## config.mk

```make
export PLATFORM = asap7
export DESIGN_NAME = ksa
export DESIGN_NICKNAME = d
export VERILOG_FILES = /design/src/rtl/ksa.sv
export SDC_FILE = /design/constraint.sdc
export NUM_CORES = 1
export LEC_CHECK = 0
export ABC_AREA = 1
export BUFFER_PORTS_ARGS = -buffer_cell BUFx2_ASAP7_75t_R
export CAP_MARGIN = 20
export CORE_ASPECT_RATIO = 0.7
export CORE_MARGIN = 2
export CORE_UTILIZATION = 40
export CORNER = TC
export CTS_CLUSTER_SIZE = 14
export DETAILED_ROUTE_END_ITERATION = 12
export PLACE_DENSITY_LB_ADDON = 0.08
export SKIP_CTS_REPAIR_TIMING = 1
export SYNTH_ARGS = -nofsm -noshare
export SYNTH_HDL_FRONTEND = slang
export SYNTH_SLANG_ARGS = --single-unit
export TNS_END_PERCENT = 5
```

## constraint.sdc

```tcl
# times in ps, capacitances in fF
create_clock -name clk -period 660 [get_ports clk]
set_input_delay 99 -clock clk [delete_from_list [all_inputs] [get_ports clk]]
set_output_delay 99 -clock clk [all_outputs]
set_load 1 [all_outputs]
```

## src/rtl/ksa.sv

```systemverilog
// ksa: ARC4 key-scheduling stage. Runs the 256-iteration key schedule over a
// shared single-port 256x8 S memory with synchronous read (data one cycle
// after the address).
// Build option: define KSA_INIT_EN to include the INIT state, which writes
// the identity permutation into S before scheduling. Without it, S must
// already hold the identity (or a previous result) when a run starts.
module ksa (
    input  logic        clk,
    input  logic        rst,
    input  logic        en,
    output logic        rdy,
    input  logic [23:0] key,
    output logic [7:0]  s_addr,
    input  logic [7:0]  s_rddata,
    output logic [7:0]  s_wrdata,
    output logic        s_wren
);

    typedef enum logic [2:0] {
        IDLE,
`ifdef KSA_INIT_EN
        INIT,
`endif
        READ_I,
        CALC_J,
        READ_J,
        WRITE_J,
        WRITE_I
    } state_t;

    state_t      state_reg;
    logic [7:0]  i_reg;
    logic [7:0]  j_reg;
    logic [7:0]  si_reg;
    logic [7:0]  sj_reg;
    logic [23:0] key_reg;
    logic [1:0]  kidx_reg;
    logic        rdy_reg;
    logic [7:0]  s_addr_reg;
    logic [7:0]  s_wrdata_reg;
    logic        s_wren_reg;

    logic [7:0]  key_bytes [3];
    logic [7:0]  kb;
    logic [7:0]  j_next;
    logic        last_i;
    logic        accept;

    // Split the latched key into its three bytes, most significant first.
    genvar gi;
    generate
        for (gi = 0; gi < 3; gi++) begin : g_key_bytes
            assign key_bytes[gi] = key_reg[23 - 8*gi -: 8];
        end
    endgenerate

    // Key byte chosen by the mod-3 counter that tracks i.
    always_comb begin
        kb = key_bytes[2];
        case (kidx_reg)
            2'd0:    kb = key_bytes[0];
            2'd1:    kb = key_bytes[1];
            default: kb = key_bytes[2];
        endcase
    end

    // New j uses s[i] arriving this cycle; all sums wrap at 8 bits.
    assign j_next = j_reg + s_rddata + kb;
    assign last_i = (i_reg == 8'hFF);

    // A run is accepted from IDLE, or on the final WRITE_I so that a held
    // en restarts immediately with no idle cycle.
    assign accept = en && ((state_reg == IDLE) ||
                           ((state_reg == WRITE_I) && last_i));

    // s[i] only becomes available during CALC_J, so the address of s[j] is
    // forwarded straight from the adder in that state to keep 5 cycles/i.
    assign s_addr   = (state_reg == CALC_J) ? j_next : s_addr_reg;
    assign s_wrdata = s_wrdata_reg;
    assign s_wren   = s_wren_reg;
    assign rdy      = rdy_reg;

    // Schedule FSM; output registers are loaded for the state being entered.
    always_ff @(posedge clk) begin
        if (rst) begin
            state_reg    <= IDLE;
            i_reg        <= 8'd0;
            j_reg        <= 8'd0;
            si_reg       <= 8'd0;
            sj_reg       <= 8'd0;
            key_reg      <= 24'd0;
            kidx_reg     <= 2'd0;
            rdy_reg      <= 1'b1;
            s_addr_reg   <= 8'd0;
            s_wrdata_reg <= 8'd0;
            s_wren_reg   <= 1'b0;
        end else if (accept) begin
            key_reg      <= key;
            i_reg        <= 8'd0;
            j_reg        <= 8'd0;
            kidx_reg     <= 2'd0;
            rdy_reg      <= 1'b1;
            s_addr_reg   <= 8'd0;
            s_wrdata_reg <= 8'd0;
`ifdef KSA_INIT_EN
            state_reg    <= INIT;
            s_wren_reg   <= 1'b1;
`else
            state_reg    <= READ_I;
            s_wren_reg   <= 1'b0;
`endif
        end else begin
            case (state_reg)
                IDLE: begin
                    rdy_reg    <= 1'b1;
                    s_wren_reg <= 1'b0;
                end
`ifdef KSA_INIT_EN
                INIT: begin
                    rdy_reg <= 1'b0;
                    if (last_i) begin
                        state_reg  <= READ_I;
                        i_reg      <= 8'd0;
                        s_addr_reg <= 8'd0;
                        s_wren_reg <= 1'b0;
                    end else begin
                        i_reg        <= i_reg + 8'd1;
                        s_addr_reg   <= i_reg + 8'd1;
                        s_wrdata_reg <= i_reg + 8'd1;
                        s_wren_reg   <= 1'b1;
                    end
                end
`endif
                READ_I: begin
                    rdy_reg   <= 1'b0;
                    state_reg <= CALC_J;
                end
                CALC_J: begin
                    si_reg     <= s_rddata;
                    j_reg      <= j_next;
                    s_addr_reg <= j_next;
                    state_reg  <= READ_J;
                end
                READ_J: begin
                    sj_reg       <= s_rddata;
                    s_addr_reg   <= j_reg;
                    s_wrdata_reg <= si_reg;
                    s_wren_reg   <= 1'b1;
                    state_reg    <= WRITE_J;
                end
                WRITE_J: begin
                    s_addr_reg   <= i_reg;
                    s_wrdata_reg <= sj_reg;
                    s_wren_reg   <= 1'b1;
                    state_reg    <= WRITE_I;
                end
                WRITE_I: begin
                    s_wren_reg <= 1'b0;
                    if (last_i) begin
                        state_reg    <= IDLE;
                        rdy_reg      <= 1'b1;
                        s_addr_reg   <= 8'd0;
                        s_wrdata_reg <= 8'd0;
                    end else begin
                        i_reg      <= i_reg + 8'd1;
                        kidx_reg   <= (kidx_reg == 2'd2) ? 2'd0 : kidx_reg + 2'd1;
                        s_addr_reg <= i_reg + 8'd1;
                        state_reg  <= READ_I;
                    end
                end
                default: begin
                    state_reg  <= IDLE;
                    rdy_reg    <= 1'b1;
                    s_wren_reg <= 1'b0;
                end
            endcase
        end
    end

endmodule

```

==> metrics.md, run 1 <==
| Metric | Value |
|---|---|
| Setup TNS | `0 ps` |
| Post-Place Cells | `660` |
| Detail Route Antenna Nets | `0` |
| Leakage power | `68.6 nW` |
| Net switching power | `101 uW` |
| Wire length on M2 | `705 um` |
| Area Growth Syn to Fin | `10.3%` |
| Wire per inst | `2.19 um` |
| Syn Inst Count | `549` |
| Synth top area share | `0.332` |
| Register area share after synthesis | `0.332` |
| GP Congestion | `0.565` |
| Switching share of total power | `0.288` |
| Detail Placement HPWL | `~1.1 mm` |
| Clock Power Share | `0.341` |
| M4 Routed Length | `97 um` |
| # IOs | `53` |
| Critical-path top delay cell | `DFFHQNx1` |
| Fin nets | `635` |
| Worst-path fanout max | `10` |
| Cts bufs inserted | `9` |
| Max-slew violations | `0` |
| CP Data Arrival Time | `between 500 and 600 ps` |
| Synthesized area per cell | `0.126 um2` |
| Worst min-delay path class | `in2reg` |
| N_diodes | `0` |
| Final setup fails | `0` |
| Remaining DRCs | `0` |
| Status | `completed` |
| Syn nets | `592` |
| GRT Util Overall | `0.0622` |
| Max Clk Rate | `1580 MHz` |
| M3 wire len | `638 um` |
| Vias per inst | `6.89` |
| Max Used Layer | `M5` |
| Top cell by count, worst path | `NOR2x1` |
| Total of max-cap violations | `0` |
| CTS root buf | `BUFx4` |
| Top post-synthesis cells by area | `DFFHQNx1 33%, OA21x2 7.5%, NAND3x1 6.9%, AOI21x1 6.4%, INVx1 6.0%` |
| Largest area contributor in the netlist | `DFFHQNx1` |
| 1st-iter DRT viols | `115` |
| Grt ovf | `0` |
| CTS tree | `done` |
| Die X | `19.7 um` |
| Post-Syn Area | `69.4 um2` |
| Worst skew pair latency | `65 ps` |
| Final count of hold timing violations | `0` |
| Critical Path Max Stage Delay | `about 60 ps` |
| Non-Filler Instances | `677` |
| Post-synth cell types | `30` |
| Core area | `169 um2` |
| First-pass GRT wire length | `2.35 mm` |
| Number of global-route vias before repair | `4451` |
| Total die area | `296 um2` |
| Most frequent cells in the layout | `95 x INVx1, 79 x DFFHQNx1, 52 x BUFx2, 51 x OA21x2, 45 x NOR2x1` |
| Clock buffer depth | `2` |
| #FFs+latches synth | `just under 80` |
| Fin crit period | `632 ps` |
| Worst-Margin Slew | `197 ps` |
| H-tree depth | `3` |
| Slew headroom | `0.385` |
| Worst-path cell chain | `INVx1, NOR2x1, AO221x1, FAx1, NOR2x1, FAx1, INVx1, NAND2x1, AOI21x1, XOR2x2, NOR2x1, AO21x1, BUFx2` |
| Commonest non-fill, non-tap cell in the layout | `INVx1` |
| Required @ worst endpoint | `561 ps` |
| Routed vias | `around 4.7k` |
| Largest net degree at the start of global routing | `28` |
| Die Ht | `roughly 15 um` |
| Startpoint types | `flip-flop` |
| RSZ-0062 raised after global routing | `false` |
| Nature of the critical path endpoint | `primary output` |
| CTS sink count | `79` |
| Share of layout cells above drive strength 1 | `0.307` |
| Combinational share of power | `0.223` |
| Internal power | `249 uW` |
| YS warnings | `1` |
| Cell Pwr Density | `4570 mW/mm2` |
| Port bufs | `52` |
| DRT Pass-1 Iters | `2` |
| Post-placement cell area | `around 74 um2` |
| Clock skew | `between 3 and 4 ps` |
| Fin crit share | `0.958` |
| Site row count | `40` |
| Sequential Power Share | `0.436` |
| Post-route cell area | `roughly 76 um2` |
| Kind of critical path | `reg2out` |
| Initial core utilization | `0.410` |
| Final WL | `between 1 and 1.5 mm` |
| Peak VDD IR | `1.64 mV` |
| Max reg flops | `24` |
| Clk slew on worst S/H paths | `25 ps` |
synth_stat cells:
library cell and instances:
INVx1 95, DFFHQNx1 79, OA21x2 51, NOR2x1 45, AOI21x1 38, OAI21x1 35, NAND3x1 30, AO21x1 26
AND2x2 23, BUFx2 20, NAND2x1 17, AND3x1 11, NOR2x2 11, XOR2x2 11, AOI22x1 9, AO221x1 8
BUFx3 8, FAx1 8, OAI22x1 5, AO22x1 3, AO32x1 3, INVx2 2, OR2x2 2, OR3x1 2
XNOR2x2 2, BUFx12f 1, INVx3 1, NAND3x2 1, NOR3x2 1, OA22x2 1
cells by family after synthesis:
group / count (synthesis) / synth area share
DFF: 79 / 0.332
adders and majority gates: 8 / 0.0235
AOI/OAI and AO/OA: 179 / 0.290
xor gates and xnor gates: 13 / 0.0301
and+or+nand+nor: 143 / 0.227
buffers and inverters: 127 / 0.0975
worst max-delay path: cells and delay by family (launching register included):
family	cells	cell delay (ps)
xor gates and xnor gates	1	41
and+or+nand+nor	4	105
buffers and inverters	3	82
DFF	1	61
adders and majority gates	2	85
AOI/OAI and AO/OA	3	91
area by class of cell:
| cell class | count | area [um2] |
|---|---|---|
| fill | 924 | 92.7 |
| tap | 80 | 2.33 |
| clock buffer | 15 | 2.29 |
| inverter | 98 | 4.34 |
| multi-input combinational | 343 | 39.6 |
| timing repair buffer | 61 | 4.81 |
| clock inverter | 1 | 0.102 |
| sequential | 79 | 23.0 |
power by group through the flow:
stage               registers (mW)  logic [mW]  clock network (mW)
finish                       0.153      0.0779               0.119
floorplan                    0.158      0.0648                   0
CTS                          0.153      0.0781               0.121
detailed placement           0.159      0.0778                   0
global route                 0.153      0.0824               0.126
global placement             0.159      0.0757                   0
metrics by stage:
step | hold WS [ps] | utilization | power, mW | worst slack (ps)
2_1_floorplan | 61.3 | - | 0.223 | 151
3_3_place_gp | 64.0 | 0.435 | 0.234 | 105
3_5_place_dp | 63.2 | 0.438 | 0.236 | 95.6
4_1_cts | 56.2 | 0.452 | 0.352 | 20.5
5_1_grt | 54.5 | 0.452 | 0.361 | 2.39
6_report | 58.4 | 0.452 | 0.350 | 27.9
path summary, 6_finish.rpt:
kind / start / endpoint / slack (ps) / cells after the start
max: kidx_reg[1]$_SDFFE_PP0P_ / s_addr[5] / 28 / 13
min reg2reg: rdy$_SDFFE_PP1P_ / rdy$_SDFFE_PP1P_ / 63 / 3
max reg2reg: kidx_reg[1]$_SDFFE_PP0P_ / j_reg[5]$_SDFFE_PP0P_ / 191 / 13
min: key[23] / key_bytes[23]$_SDFFE_PP0P_ / 58 / 3
metal layers:
layer | track usage | up-vias
M7 | 0 | -
M6 | 0 | 0
M5 | 0.0150 | 0
M4 | 0.0216 | 38
M3 | 0.108 | 183
M2 | 0.161 | 2588
M1 | - | 1855
Note: power is estimated with default switching activity, not from simulation.
==> inputs of run 2 (changes only) <==
Settings changed: HOLD_SLACK_MARGIN set to 6.0.
Clock period 660 ps to 605 ps, I/O delays scaled along.
==> run 2 against run 1 <==
  * Total power is 0.46% higher
  * Wire length up 2.8%
  * Utilization up 0.39 points
  * Setup slack worse by 11 ps
  * Sequential cell count stayed put
  * Clock power down 18%
  * Cell count rose by 1.6%
  * Design area grew 0.86%
  * Clock skew grew 0.50 ps
  * Sequential share of layout area is 0.26 points lower
  * Largest cell class unchanged
  * Largest power group unchanged
  * Highest routed layer unchanged
==> metrics.md, run 2 (synthesized netlist as in run 1, its figures left out) <==
| Metric | Value |
|---|---|
| Clock buffer depth | `2` |
| Core area | `169 um2` |
| Port bufs | `between 50 and 60` |
| N_diodes | `0` |
| Slew headroom | `0.360` |
| Dpl ws | `between 40 and 50 ps` |
| Clk slew on worst S/H paths | `26 ps` |
| CP Data Arrival Time | `497 ps` |
| Commonest non-fill, non-tap cell in the layout | `INVx1` |
| Fin crit share | `0.972` |
| Max-slew violations | `0` |
| Worst-path fanout max | `3` |
| Clock skew | `4.16 ps` |
| Sequential Power Share | `0.474` |
| Clock Power Share | `0.279` |
| DRT Pass-1 Iters | `2` |
| First-pass GRT wire length | `2.35 mm` |
| Fin nets | `648` |
| Most frequent cells in the layout | `94 x INVx1, 79 x DFFHQNx1, 52 x BUFx2, 51 x OA21x2, 43 x NOR2x1` |
| CTS tree | `done` |
| Wire per inst | `2.21 um` |
| Nature of the critical path endpoint | `primary output` |
| Top cell by count, worst path | `BUFx3` |
| Setup slack after layout | `between 15 and 20 ps` |
| Critical-path top delay cell | `DFFHQNx1` |
| Leakage power | `70.5 nW` |
| Bufs and invs on worst path | `4` |
| Total of max-cap violations | `0` |
| CTS sink count | `79` |
| Internal power | `242 uW` |
| Fin crit period | `588 ps` |
| Max reg flops | `24` |
| CTS root buf | `BUFx4` |
| Worst-Margin Slew | `205 ps` |
| Worst-path cell chain | `NAND2x2, BUFx3, NOR2x1, AO221x1, FAx1, BUFx3, NOR2x2, FAx1, INVx1, NAND2x1, AOI21x1, XOR2x2, NOR2x1, AO21x1, BUFx3` |
| Total die area | `296 um2` |
| Detail Route Antenna Nets | `0` |
| Final setup fails | `0` |
| Routed vias | `4820` |
| # IOs | `53` |
| Crit-path leading delay family | `buffers and inverters` |
| GP Congestion | `0.569` |
| GRT Util Overall | `0.0626` |
| Required @ worst endpoint | `514 ps` |
| Final WL | `1.52 mm` |
| Cts bufs inserted | `9` |
| M4 Routed Length | `121 um` |
| Remaining DRCs | `0` |
| RSZ-0062 raised after global routing | `true` |
| Critical Path Max Stage Delay | `73 ps` |
| Number of global-route vias before repair | `roughly 4.3k` |
| Startpoint types | `flip-flop` |
| Max Clk Rate | `roughly 1700 MHz` |
| Pwr Total | `around 350 uW` |
| Die Ht | `15.0 um` |
| Peak VDD IR | `1.45 mV` |
| H-tree depth | `3` |
| Kind of critical path | `reg2out` |
| Worst skew pair latency | `66 ps` |
| Grt ovf | `0` |
| M3 wire len | `between 600 and 700 um` |
| Combinational share of power | `0.248` |
| Cell Pwr Density | `roughly 4600 mW/mm2` |
| Status | `completed` |
| 1st-iter DRT viols | `77` |
| Worst min-delay path class | `in2reg` |
| Vias per inst | `between 7 and 8` |
| Final count of hold timing violations | `0` |
| Setup TNS | `0 ps` |
| Switching share of total power | `0.310` |
| Initial core utilization | `0.410` |
| Wire length on M2 | `700 um` |
| Die X | `19.7 um` |
| Net switching power | `around 110 uW` |
| Share of layout cells above drive strength 1 | `0.326` |
| Area Growth Syn to Fin | `11.2%` |
| Largest net degree at the start of global routing | `29` |
| Site row count | `40` |
| Detail Placement HPWL | `between 1 and 1.5 mm` |
run 2: final timing paths:
check                              from                    endpoint  slack [ps]  depth (start not counted)
max            kidx_reg[1]$_SDFFE_PP0P_                   s_addr[5]          17                         15
min                              key[6]   key_bytes[6]$_SDFFE_PP0P_          49                          3
max reg2reg    kidx_reg[1]$_SDFFE_PP0P_  s_addr_reg[5]$_SDFFE_PP0P_         163                         15
min reg2reg  key_bytes[14]$_SDFFE_PP0P_  key_bytes[14]$_SDFFE_PP0P_          64                          3
run 2: power by group through the flow:
stage / clock network, mW / registers, mW / logic (mW)
global placement: 0 / 0.173 / 0.0827
floorplan: 0 / 0.173 / 0.0707
global route: 0.105 / 0.167 / 0.0919
detailed placement: 0 / 0.173 / 0.0854
finish: 0.0979 / 0.166 / 0.0870
CTS: 0.100 / 0.166 / 0.0856
run 2: routing by layer:
| metal | share of wire | global-route usage | up-vias |
|---|---|---|---|
| M6 | 0 | 0 | 0 |
| M5 | 0.025 | 0.0161 | 0 |
| M4 | 0.080 | 0.0229 | 36 |
| M2 | 0.46 | 0.159 | 2683 |
| M1 | - | - | 1879 |
| M3 | 0.43 | 0.109 | 222 |
| M7 | 0 | 0 | - |
run 2: layout make-up:
type / count / area, um2
Multi-Input combinational cell: 343 / 39.7
Sequential cell: 79 / 23.0
Timing Repair Buffer: 74 / 6.08
Tap cell: 80 / 2.33
Inverter: 98 / 4.37
Clock inverter: 2 / 0.175
Fill cell: 879 / 92.0
Clock buffer: 12 / 1.40
run 2: tightest hold or removal path, stage by stage:
cell and delay [ps]:
BUFx2 16, NAND3x1 14, AOI21x1 10
run 2: per-stage QoR:
stage / cells / hold slack (ps) / util / area, um2
2_1_floorplan: 549 / 61.3 / - / 69.4
3_3_place_gp: 660 / 64.2 / 0.436 / 73.8
3_5_place_dp: 662 / 64.1 / 0.439 / 74.2
4_1_cts: 676 / 46.8 / 0.448 / 75.7
5_1_grt: 688 / 45.5 / 0.456 / 77.1
6_report: 688 / 49.2 / 0.456 / 77.1
